===== src/rtl/spi_adc_sampler.sv =====
// SPI master for an ADC128S022-style converter: round-robin channel scan into a one-deep
// valid/ready sample register. Define SPI_ADC_OVERRUN_CNT_EN to add the overrun_count port.
module spi_adc_sampler #(
   parameter int SAMPLE_WIDTH = 16,
   parameter int FRAME_BITS   = 16,
   parameter int CLK_DIV      = 4,
   parameter int CS_IDLE      = 2,
   parameter int CHANNELS     = 1,
   localparam int CH_W        = (CHANNELS > 1) ? $clog2(CHANNELS) : 1
) (
   input  logic                    clock,
   input  logic                    nreset,
   input  logic                    enable,
   output logic                    spi_clock,
   output logic                    spi_chipselect,
   output logic                    spi_mosi,
   input  logic                    spi_data,
   output logic [SAMPLE_WIDTH-1:0] sample_data,
   output logic [CH_W-1:0]         sample_channel,
   output logic                    sample_valid,
   input  logic                    sample_ready,
   output logic                    overrun
`ifdef SPI_ADC_OVERRUN_CNT_EN
   ,
   output logic [15:0]             overrun_count
`endif
);

   localparam int DIV_W = (CLK_DIV > 1) ? $clog2(CLK_DIV) : 1;
   localparam int CNT_W = $clog2(2 * FRAME_BITS + CS_IDLE + 1);

   typedef enum logic [1:0] {IDLE, SETUP, SHIFT, GAP} state_t;

   state_t                state, state_next;
   logic [DIV_W-1:0]      div, div_next;
   logic [CNT_W-1:0]      cnt, cnt_next;
   logic [FRAME_BITS-1:0] shreg, shreg_next;
   logic [CH_W-1:0]       pend_ch, pend_ch_next, addr_ch;
   logic [2:0]            addr;
   logic                  sclk_next, mosi_next, done, done_next, tick;

   assign tick           = (div == DIV_W'(CLK_DIV - 1));
   assign addr_ch        = (pend_ch == CH_W'(CHANNELS - 1)) ? '0 : pend_ch + CH_W'(1);
   assign addr           = 3'(addr_ch);
   assign spi_chipselect = (state == IDLE) || (state == GAP);
   assign overrun        = done && sample_valid && !sample_ready;

   // SHIFT counts half-periods: even ticks raise the clock and sample MISO, odd ticks
   // lower it and present the next address bit; the last half-period stays high.
   always_comb begin
      state_next   = state;
      div_next     = div;
      cnt_next     = cnt;
      shreg_next   = shreg;
      pend_ch_next = pend_ch;
      sclk_next    = spi_clock;
      mosi_next    = spi_mosi;
      done_next    = 1'b0;
      if (state != IDLE) div_next = tick ? '0 : div + DIV_W'(1);
      case (state)
         IDLE: begin
            div_next = '0;
            if (enable) begin
               state_next   = SETUP;
               pend_ch_next = '0;
            end
         end
         SETUP: begin
            if (tick) begin
               state_next = SHIFT;
               cnt_next   = '0;
               sclk_next  = 1'b0;
               mosi_next  = 1'b0;
            end
         end
         SHIFT: begin
            if (tick) begin
               cnt_next = cnt + CNT_W'(1);
               if (cnt == CNT_W'(2 * FRAME_BITS - 1)) begin
                  state_next   = GAP;
                  cnt_next     = '0;
                  pend_ch_next = addr_ch;
               end else if (!cnt[0]) begin
                  sclk_next  = 1'b1;
                  shreg_next = {shreg[FRAME_BITS-2:0], spi_data};
                  done_next  = (cnt == CNT_W'(2 * FRAME_BITS - 2));
               end else begin
                  sclk_next = 1'b0;
                  if (cnt == CNT_W'(3))      mosi_next = addr[2];
                  else if (cnt == CNT_W'(5)) mosi_next = addr[1];
                  else if (cnt == CNT_W'(7)) mosi_next = addr[0];
                  else                       mosi_next = 1'b0;
               end
            end
         end
         GAP: begin
            if (tick) begin
               cnt_next = cnt + CNT_W'(1);
               if (cnt == CNT_W'(CS_IDLE - 1)) begin
                  cnt_next   = '0;
                  state_next = enable ? SETUP : IDLE;
               end
            end
         end
         default: state_next = IDLE;
      endcase
   end

   always_ff @(posedge clock or negedge nreset) begin
      if (!nreset) begin
         state     <= IDLE;
         div       <= '0;
         cnt       <= '0;
         shreg     <= '0;
         pend_ch   <= '0;
         spi_clock <= 1'b1;
         spi_mosi  <= 1'b0;
         done      <= 1'b0;
      end else begin
         state     <= state_next;
         div       <= div_next;
         cnt       <= cnt_next;
         shreg     <= shreg_next;
         pend_ch   <= pend_ch_next;
         spi_clock <= sclk_next;
         spi_mosi  <= mosi_next;
         done      <= done_next;
      end
   end

   // A completed sample replaces the held one only if the register is empty or being drained.
   always_ff @(posedge clock or negedge nreset) begin
      if (!nreset) begin
         sample_data    <= '0;
         sample_channel <= '0;
         sample_valid   <= 1'b0;
      end else if (done && (!sample_valid || sample_ready)) begin
         sample_data    <= shreg[SAMPLE_WIDTH-1:0];
         sample_channel <= pend_ch;
         sample_valid   <= 1'b1;
      end else if (sample_valid && sample_ready) begin
         sample_valid <= 1'b0;
      end
   end

`ifdef SPI_ADC_OVERRUN_CNT_EN
   always_ff @(posedge clock or negedge nreset) begin
      if (!nreset)                                  overrun_count <= '0;
      else if (overrun && overrun_count != 16'hFFFF) overrun_count <= overrun_count + 16'd1;
   end
`endif

endmodule


===== config.mk =====
export PLATFORM = asap7
export DESIGN_NAME = spi_adc_sampler
export DESIGN_NICKNAME = d
export VERILOG_FILES = /design/src/rtl/spi_adc_sampler.sv
export SDC_FILE = /design/constraint.sdc
export NUM_CORES = 1
export LEC_CHECK = 0
export BUFFER_PORTS_ARGS = -buffer_cell BUFx2_ASAP7_75t_R
export CORE_UTILIZATION = 55
export CORNER = WC
export CTS_CLUSTER_DIAMETER = 8
export DETAILED_ROUTE_END_ITERATION = 16
export PLACE_DENSITY_LB_ADDON = 0.2
export RECOVER_POWER = 100
export SLEW_MARGIN = 20
export SYNTH_ARGS = -nofsm -noshare
export SYNTH_HDL_FRONTEND = slang
export SYNTH_SLANG_ARGS = --single-unit

===== constraint.sdc =====
# times in ps, capacitances in fF
create_clock -name clock -period 510 [get_ports clock]
set_input_delay 0 -clock clock [delete_from_list [all_inputs] [get_ports clock]]
set_output_delay 0 -clock clock [all_outputs]
set_load 2 [all_outputs]

# == Yosys cells after proc, flatten, opt, wreduce, memory -nomap -nowiden ==
# Index checks and enable logic that the tools add are counted.
# classes
muxes,40
n_reduce_logical,21
eq_ne,18
bitwise,2
addsub,3
# ops
op,count
two-way mux 6 bit,5
two-way mux 1 bit,21
two-way mux 2 bit,9
case mux 6 bit (3 select lines),1
AND reduction 4 bit,4
"inequality test 2 bit, second input constant",7
"equality test 6 x 3 -> 1 bit, second input constant",2
"equality test 6 x 5 -> 1 bit, second input constant",2
nonzero test 2 bit,5
case mux 2 bit (4 select lines),1
"adder 6 x 1 -> 6 bit, second input constant",1
"equality test 2 bit, second input constant",3
"equality test 6 x 1 -> 1 bit, second input constant",1
"equality test 6 x 2 -> 1 bit, second input constant",1
case mux 1 bit (2 select lines),3
AND reduction 6 bit,1
AND reduction 5 bit,1
logical AND 1 bit,4
nonzero test 3 bit,1
"adder 2 x 1 -> 2 bit, second input constant",1
"equality test 2 x 1 -> 1 bit, second input constant",1
logical NOT 1 bit,2
logical NOT 2 bit,1
logical OR 1 bit,2
3 further kinds,4
# word_totals
wordCells,95
input_bits,5
regBits,48
out_inout_bits,22

# == Depth between registers and ports, before layout ==
# Gate-level depths: netlist of the first run.
# logic_depth
ltp_word,9
mapped_depth,6
mapped_depth_nobuf,4

# == Worst setup path before layout of the first run ==
# OpenSTA, ideal clock, no wires.
# synth_path
path_kind,register -> register
from,register state[1]
to,register state[0]
arrival_ps,330.3
setup_time_ps,36.5
stages_incl_launch_ff,6
required_time_ps,473.5
setup_slack_ps,143.1
n_path_buf,1
period_less_slack_ps,366.9
path_cell_list,DFFASRHQNx1 -> BUFx6f -> OR3x2 -> OR4x1 -> OA211x2 -> AOI21x1
# synth_between
elab_chain_cells,3
elab_cells_between_ends,12
cone_classes,eq/ne: 9; mux: 1; reduce/logical: 2
# synth_rtl
item,line,source
from (decl),34,"state_t state, state_next;"
from (signal assigned),120,state <= state_next;
equality test 2 bit (tied with other cells),60,case (state)
inequality test 2 bit (no source line) or inequality test 2 x 1 -> 1 bit (tied branches),-,
AND reduction 6 bit (no source line),-,
# Several ways; a longest one is shown, not always the timed one.
# A chain may end at the register's enable or synchronous reset.

# == Worst setup path after layout of the first run ==
# layout_path
from,register div[0]
to,register shreg[0]
# layout_between
elab_chain_cells,2
# layout_rtl
item,line,source
from (decl),35,"logic [DIV_W-1:0] div, div_next;"
from (signal assigned),121,div <= div_next;
equality test 2 bit,42,assign tick = (div == DIV_W'(CLK_DIV - 1));
AND reduction 4 bit (no source line),-,
to (signal assigned),123,shreg <= shreg_next;
to (decl),37,"logic [FRAME_BITS-1:0] shreg, shreg_next;"
# Every way passes these cells.

==> flow_metrics.env, run 1 <==
export IMPL_rsz0062_at_grt="false"
export IMPL_synth_seq_cells=45
export IMPL_slew_viol_final=0
export IMPL_drt_initial_drc_count=20
export IMPL_yosys_area_share_simple=0.1792
export IMPL_outcome="finished, final reports clean"
export IMPL_layout_common_cells="45 x BUFx2, 45 x DFFASRHQNx1, 45 x TIEHIx1"
export IMPL_die_y_um=9.545
export IMPL_postCtsSetupBuffers=0
export IMPL_grt_max_degree=33
export IMPL_wl_per_cell_um=1.369
export IMPL_finalPower_mw=0.1042
export IMPL_clock_sinks=45
export IMPL_start_kind="register"
export IMPL_setup_tns_ps=0
export IMPL_finalCritPeriodShare=0.8526
export IMPL_drc_errors=0
export IMPL_wl_m2_um=177
export IMPL_cts_buffer_depth=2
export IMPL_avgSynthCellArea_um2=0.1558
export IMPL_wirelength_um=456
export IMPL_reg2regPathDepth=5
export IMPL_postPlaceCellArea_um2=35.34
export IMPL_p_leak_nw=416.5
export IMPL_r2r_slack_ps=75
export IMPL_power_density_nw_per_um2=2812
export IMPL_start_util=0.5723
export IMPL_h_tree_depth=2
export IMPL_die_area_um2=91.11
export IMPL_critPathMaxFanout=18
export IMPL_setup_violations=0
export IMPL_fmax_ghz=2.300
export IMPL_layout_nets=283
export IMPL_fp_row_count=27
export IMPL_hpwl_um=329.1
export IMPL_grt_usage=0.06762
export IMPL_synth_xor_area_frac=0.01536
export IMPL_max_cap_violations=0
export IMPL_cts_tree="built"
export IMPL_grt_pass1_vias=1792
export IMPL_area_delta_synth_final_pct=18.34
export IMPL_grt_pass1_wl_um=775
export IMPL_wl_m4_um=43
export IMPL_gp_congestion=0.5307
export IMPL_netlist_area_um2=31.32
export IMPL_cts_resized=0
export IMPL_cts_hold_buf=13
export IMPL_synth_comb_area_leader="simple AND/OR/NAND/NOR gates"
export IMPL_grt_overflow_total=0
export IMPL_relSlewSlack=0.3323
export IMPL_worst_setup_path_type="register to register"
export IMPL_cp_required_ps=596
export IMPL_fin_util=0.6773
export IMPL_via_per_inst=5.559
export IMPL_port_buffers=24
export IMPL_hold_viol_final=0
export IMPL_synth_compound_area_frac=0.1750
export IMPL_hp_class="primary input to async pin"
export IMPL_fillers=305
export IMPL_io_pins=27
export IMPL_synth_cells=201
export IMPL_ys_warn_count=1
export IMPL_finalNonFillerCells=333
export IMPL_synth_cell_types=29
export IMPL_wl_m3_um=220
export IMPL_endpoint_kind="register"
export IMPL_arrival_ps=521
export IMPL_first_pass_iters=3
export IMPL_drive_above_1_share=0.3405
export IMPL_path_clk_slew_ps=60
export IMPL_skew_ps=8.733
export IMPL_synth_fa_ha_area_frac=0
export IMPL_root_buffer="BUFx2"
export IMPL_worstMarginPinSlew_ps=213.7
export IMPL_antenna_cells=0
export IMPL_coreArea_um2=54.72
export IMPL_irDropWorstVdd_mv=0.9273
export IMPL_fin_crit_ps=434.8
export IMPL_finish_instance_area_um2=37.06
export IMPL_cts_made_buffers=5
export IMPL_ant_nets=0
export IMPL_die_w_um=9.545
export IMPL_synth_seq_area_share=0.5447
export IMPL_clk_latency_ps=81
export IMPL_place_inst=312
export IMPL_vias=1851
cell families after synthesis:
group,count (synthesis)
other cells,2
buf+inv,41
compound gates,49
xor+xnor,3
simple gates,61
flops,45
metal layers:
layer / vias up / part of all wire / GRT usage
M1: 745 / - / -
M2: 1008 / 0.39 / 0.1546
M3: 81 / 0.48 / 0.1267
M4: 17 / 0.094 / 0.02848
M5: 0 / 0.033 / 0.02399
M6: 0 / 0 / 0
M7: - / 0 / 0
flip-flops by register name, summed over array words and instances (netlist names):
signal,cells
state,2
spi_clock,1
div,2
done,1
cnt,6
shreg,16
sample_valid,1
sample_data,16
power breakdown:
part	total, mW	internal [mW]	switching (mW)
Clock	0.0468	0.0222	0.0246
Combinational	0.00618	0.00164	0.00423
Sequential	0.0512	0.0505	0.000642
Total	0.104	0.0744	0.0294
synth_stat cells:
cell	instances	area, um^2
INVx1	27	1.181
OR3x2	1	0.1021
NAND2x1	19	1.662
NOR3x1	1	0.1604
AOI21x1	16	1.866
AND2x2	16	1.400
OR4x1	4	0.4082
BUFx2	7	0.5103
OA21x2	22	2.245
XNOR2x2	2	0.3208
NOR2x1	6	0.5249
OR2x2	3	0.2624
AOI211x1	1	0.1750
OR3x1	4	0.3499
BUFx3	1	0.08748
AND3x1	3	0.2624
OR5x1	2	0.2333
BUFx6f	4	0.5832
TIEHIx1	1	0.04374
AO211x2	1	0.2333
OA211x2	3	0.3499
AND4x1	1	0.1021
XOR2x2	1	0.1604
TIELOx1	1	0.04374
NOR2x2	1	0.1458
AO21x1	3	0.2624
DFFASRHQNx1	45	17.06
BUFx4f	2	0.2333
OAI21x1	3	0.3499
path summary, 6_finish.rpt:
check,start,end
hold / removal,nreset,sample_data[6]
setup reg to reg,div[0],shreg[0]
min in group clock,enable,state[0]
hold reg to reg,shreg[15],shreg[15]
max in group asynchronous,nreset,spi_clock
setup / recovery,div[0],shreg[0]
cell type report:
cell class	instances	area, um^2	area share
clock buffers	8	0.8456	0.02282
tie cells	47	2.056	0.05547
flip-flops and latches	45	17.06	0.4603
multi-input cells	113	11.50	0.3104
well taps	54	1.575	0.04249
repair buffers	39	2.843	0.07671
inverters	27	1.181	0.03186
worst max-delay path, cell delays in order, from the launching register on:
cell and delay, ps:
DFFASRHQNx1 143, OR3x1 88, NOR2x1 100, NOR2x1 40, AO21x1 39, BUFx2 30
per-stage QoR:
stage / hold WS, ps / setup WS (ps)
after floorplan: -42.84 / 143.1
after global placement: 22.16 / 124.5
after detailed placement: 22.11 / 118.0
after CTS: 11.02 / 111.5
after global routing: 9.452 / 59.01
final: 12.62 / 75.15
No activity file was read; power rests on OpenSTA's default activity.
==> run 2: changes to the inputs <==
--- a/config.mk
+++ b/config.mk
@@ -6,7 +6,8 @@
 export NUM_CORES = 1
 export LEC_CHECK = 0
 export BUFFER_PORTS_ARGS = -buffer_cell BUFx2_ASAP7_75t_R
-export CORE_UTILIZATION = 55
+export CORE_MARGIN = 1
+export CORE_UTILIZATION = 45
 export CORNER = WC
 export CTS_CLUSTER_DIAMETER = 8
 export DETAILED_ROUTE_END_ITERATION = 16
==> constraint.sdc (replaced) <==
# times in ps, capacitances in fF
create_clock -name clock -period 555 [get_ports clock]
set_input_delay 0 -clock clock [delete_from_list [all_inputs] [get_ports clock]]
set_output_delay 0 -clock clock [all_outputs]
set_load 2 [all_outputs]
==> run 2 against run 1 <==
  * Via count is 2.4% higher
  * Final cell count is 2.1% higher
  * Critical endpoint unchanged
  * Combinational power is 5.3% lower
  * Largest power group unchanged
==> flow_metrics.env, run 2 (synthesis results as in run 1) <==
export IMPL_outcome="finished, final reports clean"
export IMPL_clk_latency_ps=83
export IMPL_fin_crit_ps=446.0
export IMPL_die_w_um=10.34
export IMPL_grt_usage=0.05644
export IMPL_rr_endpoint="shreg[0]"
export IMPL_clock_sinks=45
export IMPL_start_kind="register"
export IMPL_start_util=0.4649
export IMPL_switching_share=0.2838
export IMPL_cp_top_family="simple AND/OR/NAND/NOR gates"
export IMPL_power_density_nw_per_um2=2578
export IMPL_ant_nets=0
export IMPL_via_per_inst=5.576
export IMPL_timing_final_ws_setup_ps=109.0
export IMPL_cp_cell_sequence="OR3x1 -> NOR2x1 -> NOR2x1 -> AO21x1 -> BUFx2"
export IMPL_setup_violations=0
export IMPL_intPower_mw=0.06847
export IMPL_slew_viol_final=0
export IMPL_setup_tns_ps=0
export IMPL_reg2regPathDepth=5
export IMPL_worst_setup_path_type="register to register"
export IMPL_worstMarginPinSlew_ps=212.3
export IMPL_vias=1896
export IMPL_drive_above_1_share=0.3429
export IMPL_wl_per_cell_um=1.329
export IMPL_postPlaceCellArea_um2=35.44
export IMPL_irDropWorstVdd_mv=0.7262
export IMPL_cts_hold_buf=15
export IMPL_area_delta_synth_final_pct=19.13
export IMPL_root_buffer="BUFx2"
export IMPL_p_clk_frac=0.450
export IMPL_finish_instance_area_um2=37.31
export IMPL_reg2reg_from="state[1]"
export IMPL_fmax_ghz=2.242
export IMPL_hp_class="primary input to async pin"
export IMPL_cts_buffer_depth=2
export IMPL_seqPwrFrac=0.490
export IMPL_arrival_ps=527
export IMPL_first_pass_iters=3
export IMPL_critPathLaunch="state[1]"
export IMPL_crit_cells=5
export IMPL_cts_tree="built"
export IMPL_gp_congestion=0.4964
export IMPL_r2r_slack_ps=109
export IMPL_endpoint="shreg[0]"
export IMPL_postCtsSetupBuffers=0
export IMPL_drt_initial_drc_count=33
export IMPL_crit_buf_inv=1
export IMPL_rsz0062_at_grt="false"
export IMPL_finalCritPeriodShare=0.8035
export IMPL_die_y_um=10.34
export IMPL_port_buffers=24
export IMPL_pre_cts_slack_ps=153.6
export IMPL_hold_viol_final=0
export IMPL_layout_common_cells="46 x BUFx2, 45 x DFFASRHQNx1, 45 x TIEHIx1"
export IMPL_antenna_cells=0
export IMPL_relSlewSlack=0.3366
export IMPL_critPathMaxFanout=18
export IMPL_cts_made_buffers=5
export IMPL_h_tree_depth=2
export IMPL_coreArea_um2=67.36
export IMPL_layout_nets=284
export IMPL_skew_ps=10.11
export IMPL_cts_resized=0
export IMPL_grt_max_degree=33
export IMPL_io_pins=27
export IMPL_grt_overflow_total=0
export IMPL_path_clk_slew_ps=56
export IMPL_p_leak_nw=416.2
export IMPL_hpwl_um=321.5
export IMPL_max_cap_violations=0
export IMPL_cp_slowest_cell="DFFASRHQNx1"
export IMPL_grt_pass1_vias=1776
export IMPL_fillers=378
export IMPL_endpoint_kind="register"
export IMPL_power_switching_mw=0.02730
export IMPL_cp_required_ps=636
export IMPL_reg_largest_list="sample_data x16, shreg x16, cnt x6"
export IMPL_drc_errors=0
export IMPL_wirelength_um=452
export IMPL_fp_row_count=30
export IMPL_layout_commonest_cell="BUFx2"
export IMPL_grt_pass1_wl_um=790
export IMPL_critical_path_max_stage_delay_ps=150
export IMPL_p_comb_frac=0.061
export IMPL_crit_path_frequent_cell="NOR2x1"
export IMPL_die_area_um2=107.0
-- run 2: changes by cell type in the layout (fill, tap and decap cells not counted) --
cell / before / now
BUFx2: 45 / 46
-- run 2: worst min path at each step --
stage                       from           end  cells past startpoint
floorplan                 nreset     spi_clock                      0
global placement    sample_ready  sample_valid                      2
detailed placement  sample_ready  sample_valid                      2
CTS                       nreset     spi_clock                      6
global route              nreset     spi_clock                      6
finish                    nreset     spi_clock                      6
-- run 2: cell type report --
class | instances | area, um^2 | area share
sequential | 45 | 17.06 | 0.4572
tie | 47 | 2.056 | 0.05510
tap | 60 | 1.750 | 0.04689
inverter | 27 | 1.181 | 0.03165
multi-input combinational | 113 | 11.50 | 0.3083
clock buffer | 8 | 0.8456 | 0.02267
timing repair buffer | 40 | 2.916 | 0.07816
-- run 2: worst min-delay path, stage by stage --
cell   delay, ps
BUFx2         19
BUFx2         23
BUFx2         22
BUFx2         22
BUFx2         27
BUFx2         29
-- run 2: layer usage --
metal / part of all wire / global-route usage / routed length, um / up-vias
M1: - / - / - / 747
M2: 0.41 / 0.1292 / 186 / 1059
M3: 0.49 / 0.1061 / 220 / 71
M4: 0.055 / 0.01722 / 25 / 19
M5: 0.044 / 0.02570 / 20 / 0
M6: 0 / 0 / 0 / 0
M7: 0 / 0 / 0 / -
-- run 2: through the flow --
stage / hold WS [ps] / power (mW) / util / instances
global placement: 21.37 / 0.05317 / 0.5262 / 317
floorplan: -42.84 / 0.05134 / - / 246
global route: 4.383 / 0.09942 / 0.5539 / 340
CTS: 5.888 / 0.09704 / 0.5550 / 340
detailed placement: 22.27 / 0.05322 / 0.5262 / 317
finish: 8.996 / 0.09619 / 0.5539 / 340
-- run 2: power groups by stage --
stage | clock [mW] | combinational (mW) | sequential [mW]
after floorplan | 0 | 0.00274 | 0.0486
final | 0.0432 | 0.00585 | 0.0471
after detailed placement | 0 | 0.00453 | 0.0487
after global routing | 0.0459 | 0.00634 | 0.0472
after CTS | 0.0441 | 0.00582 | 0.0471
after global placement | 0 | 0.00450 | 0.0487
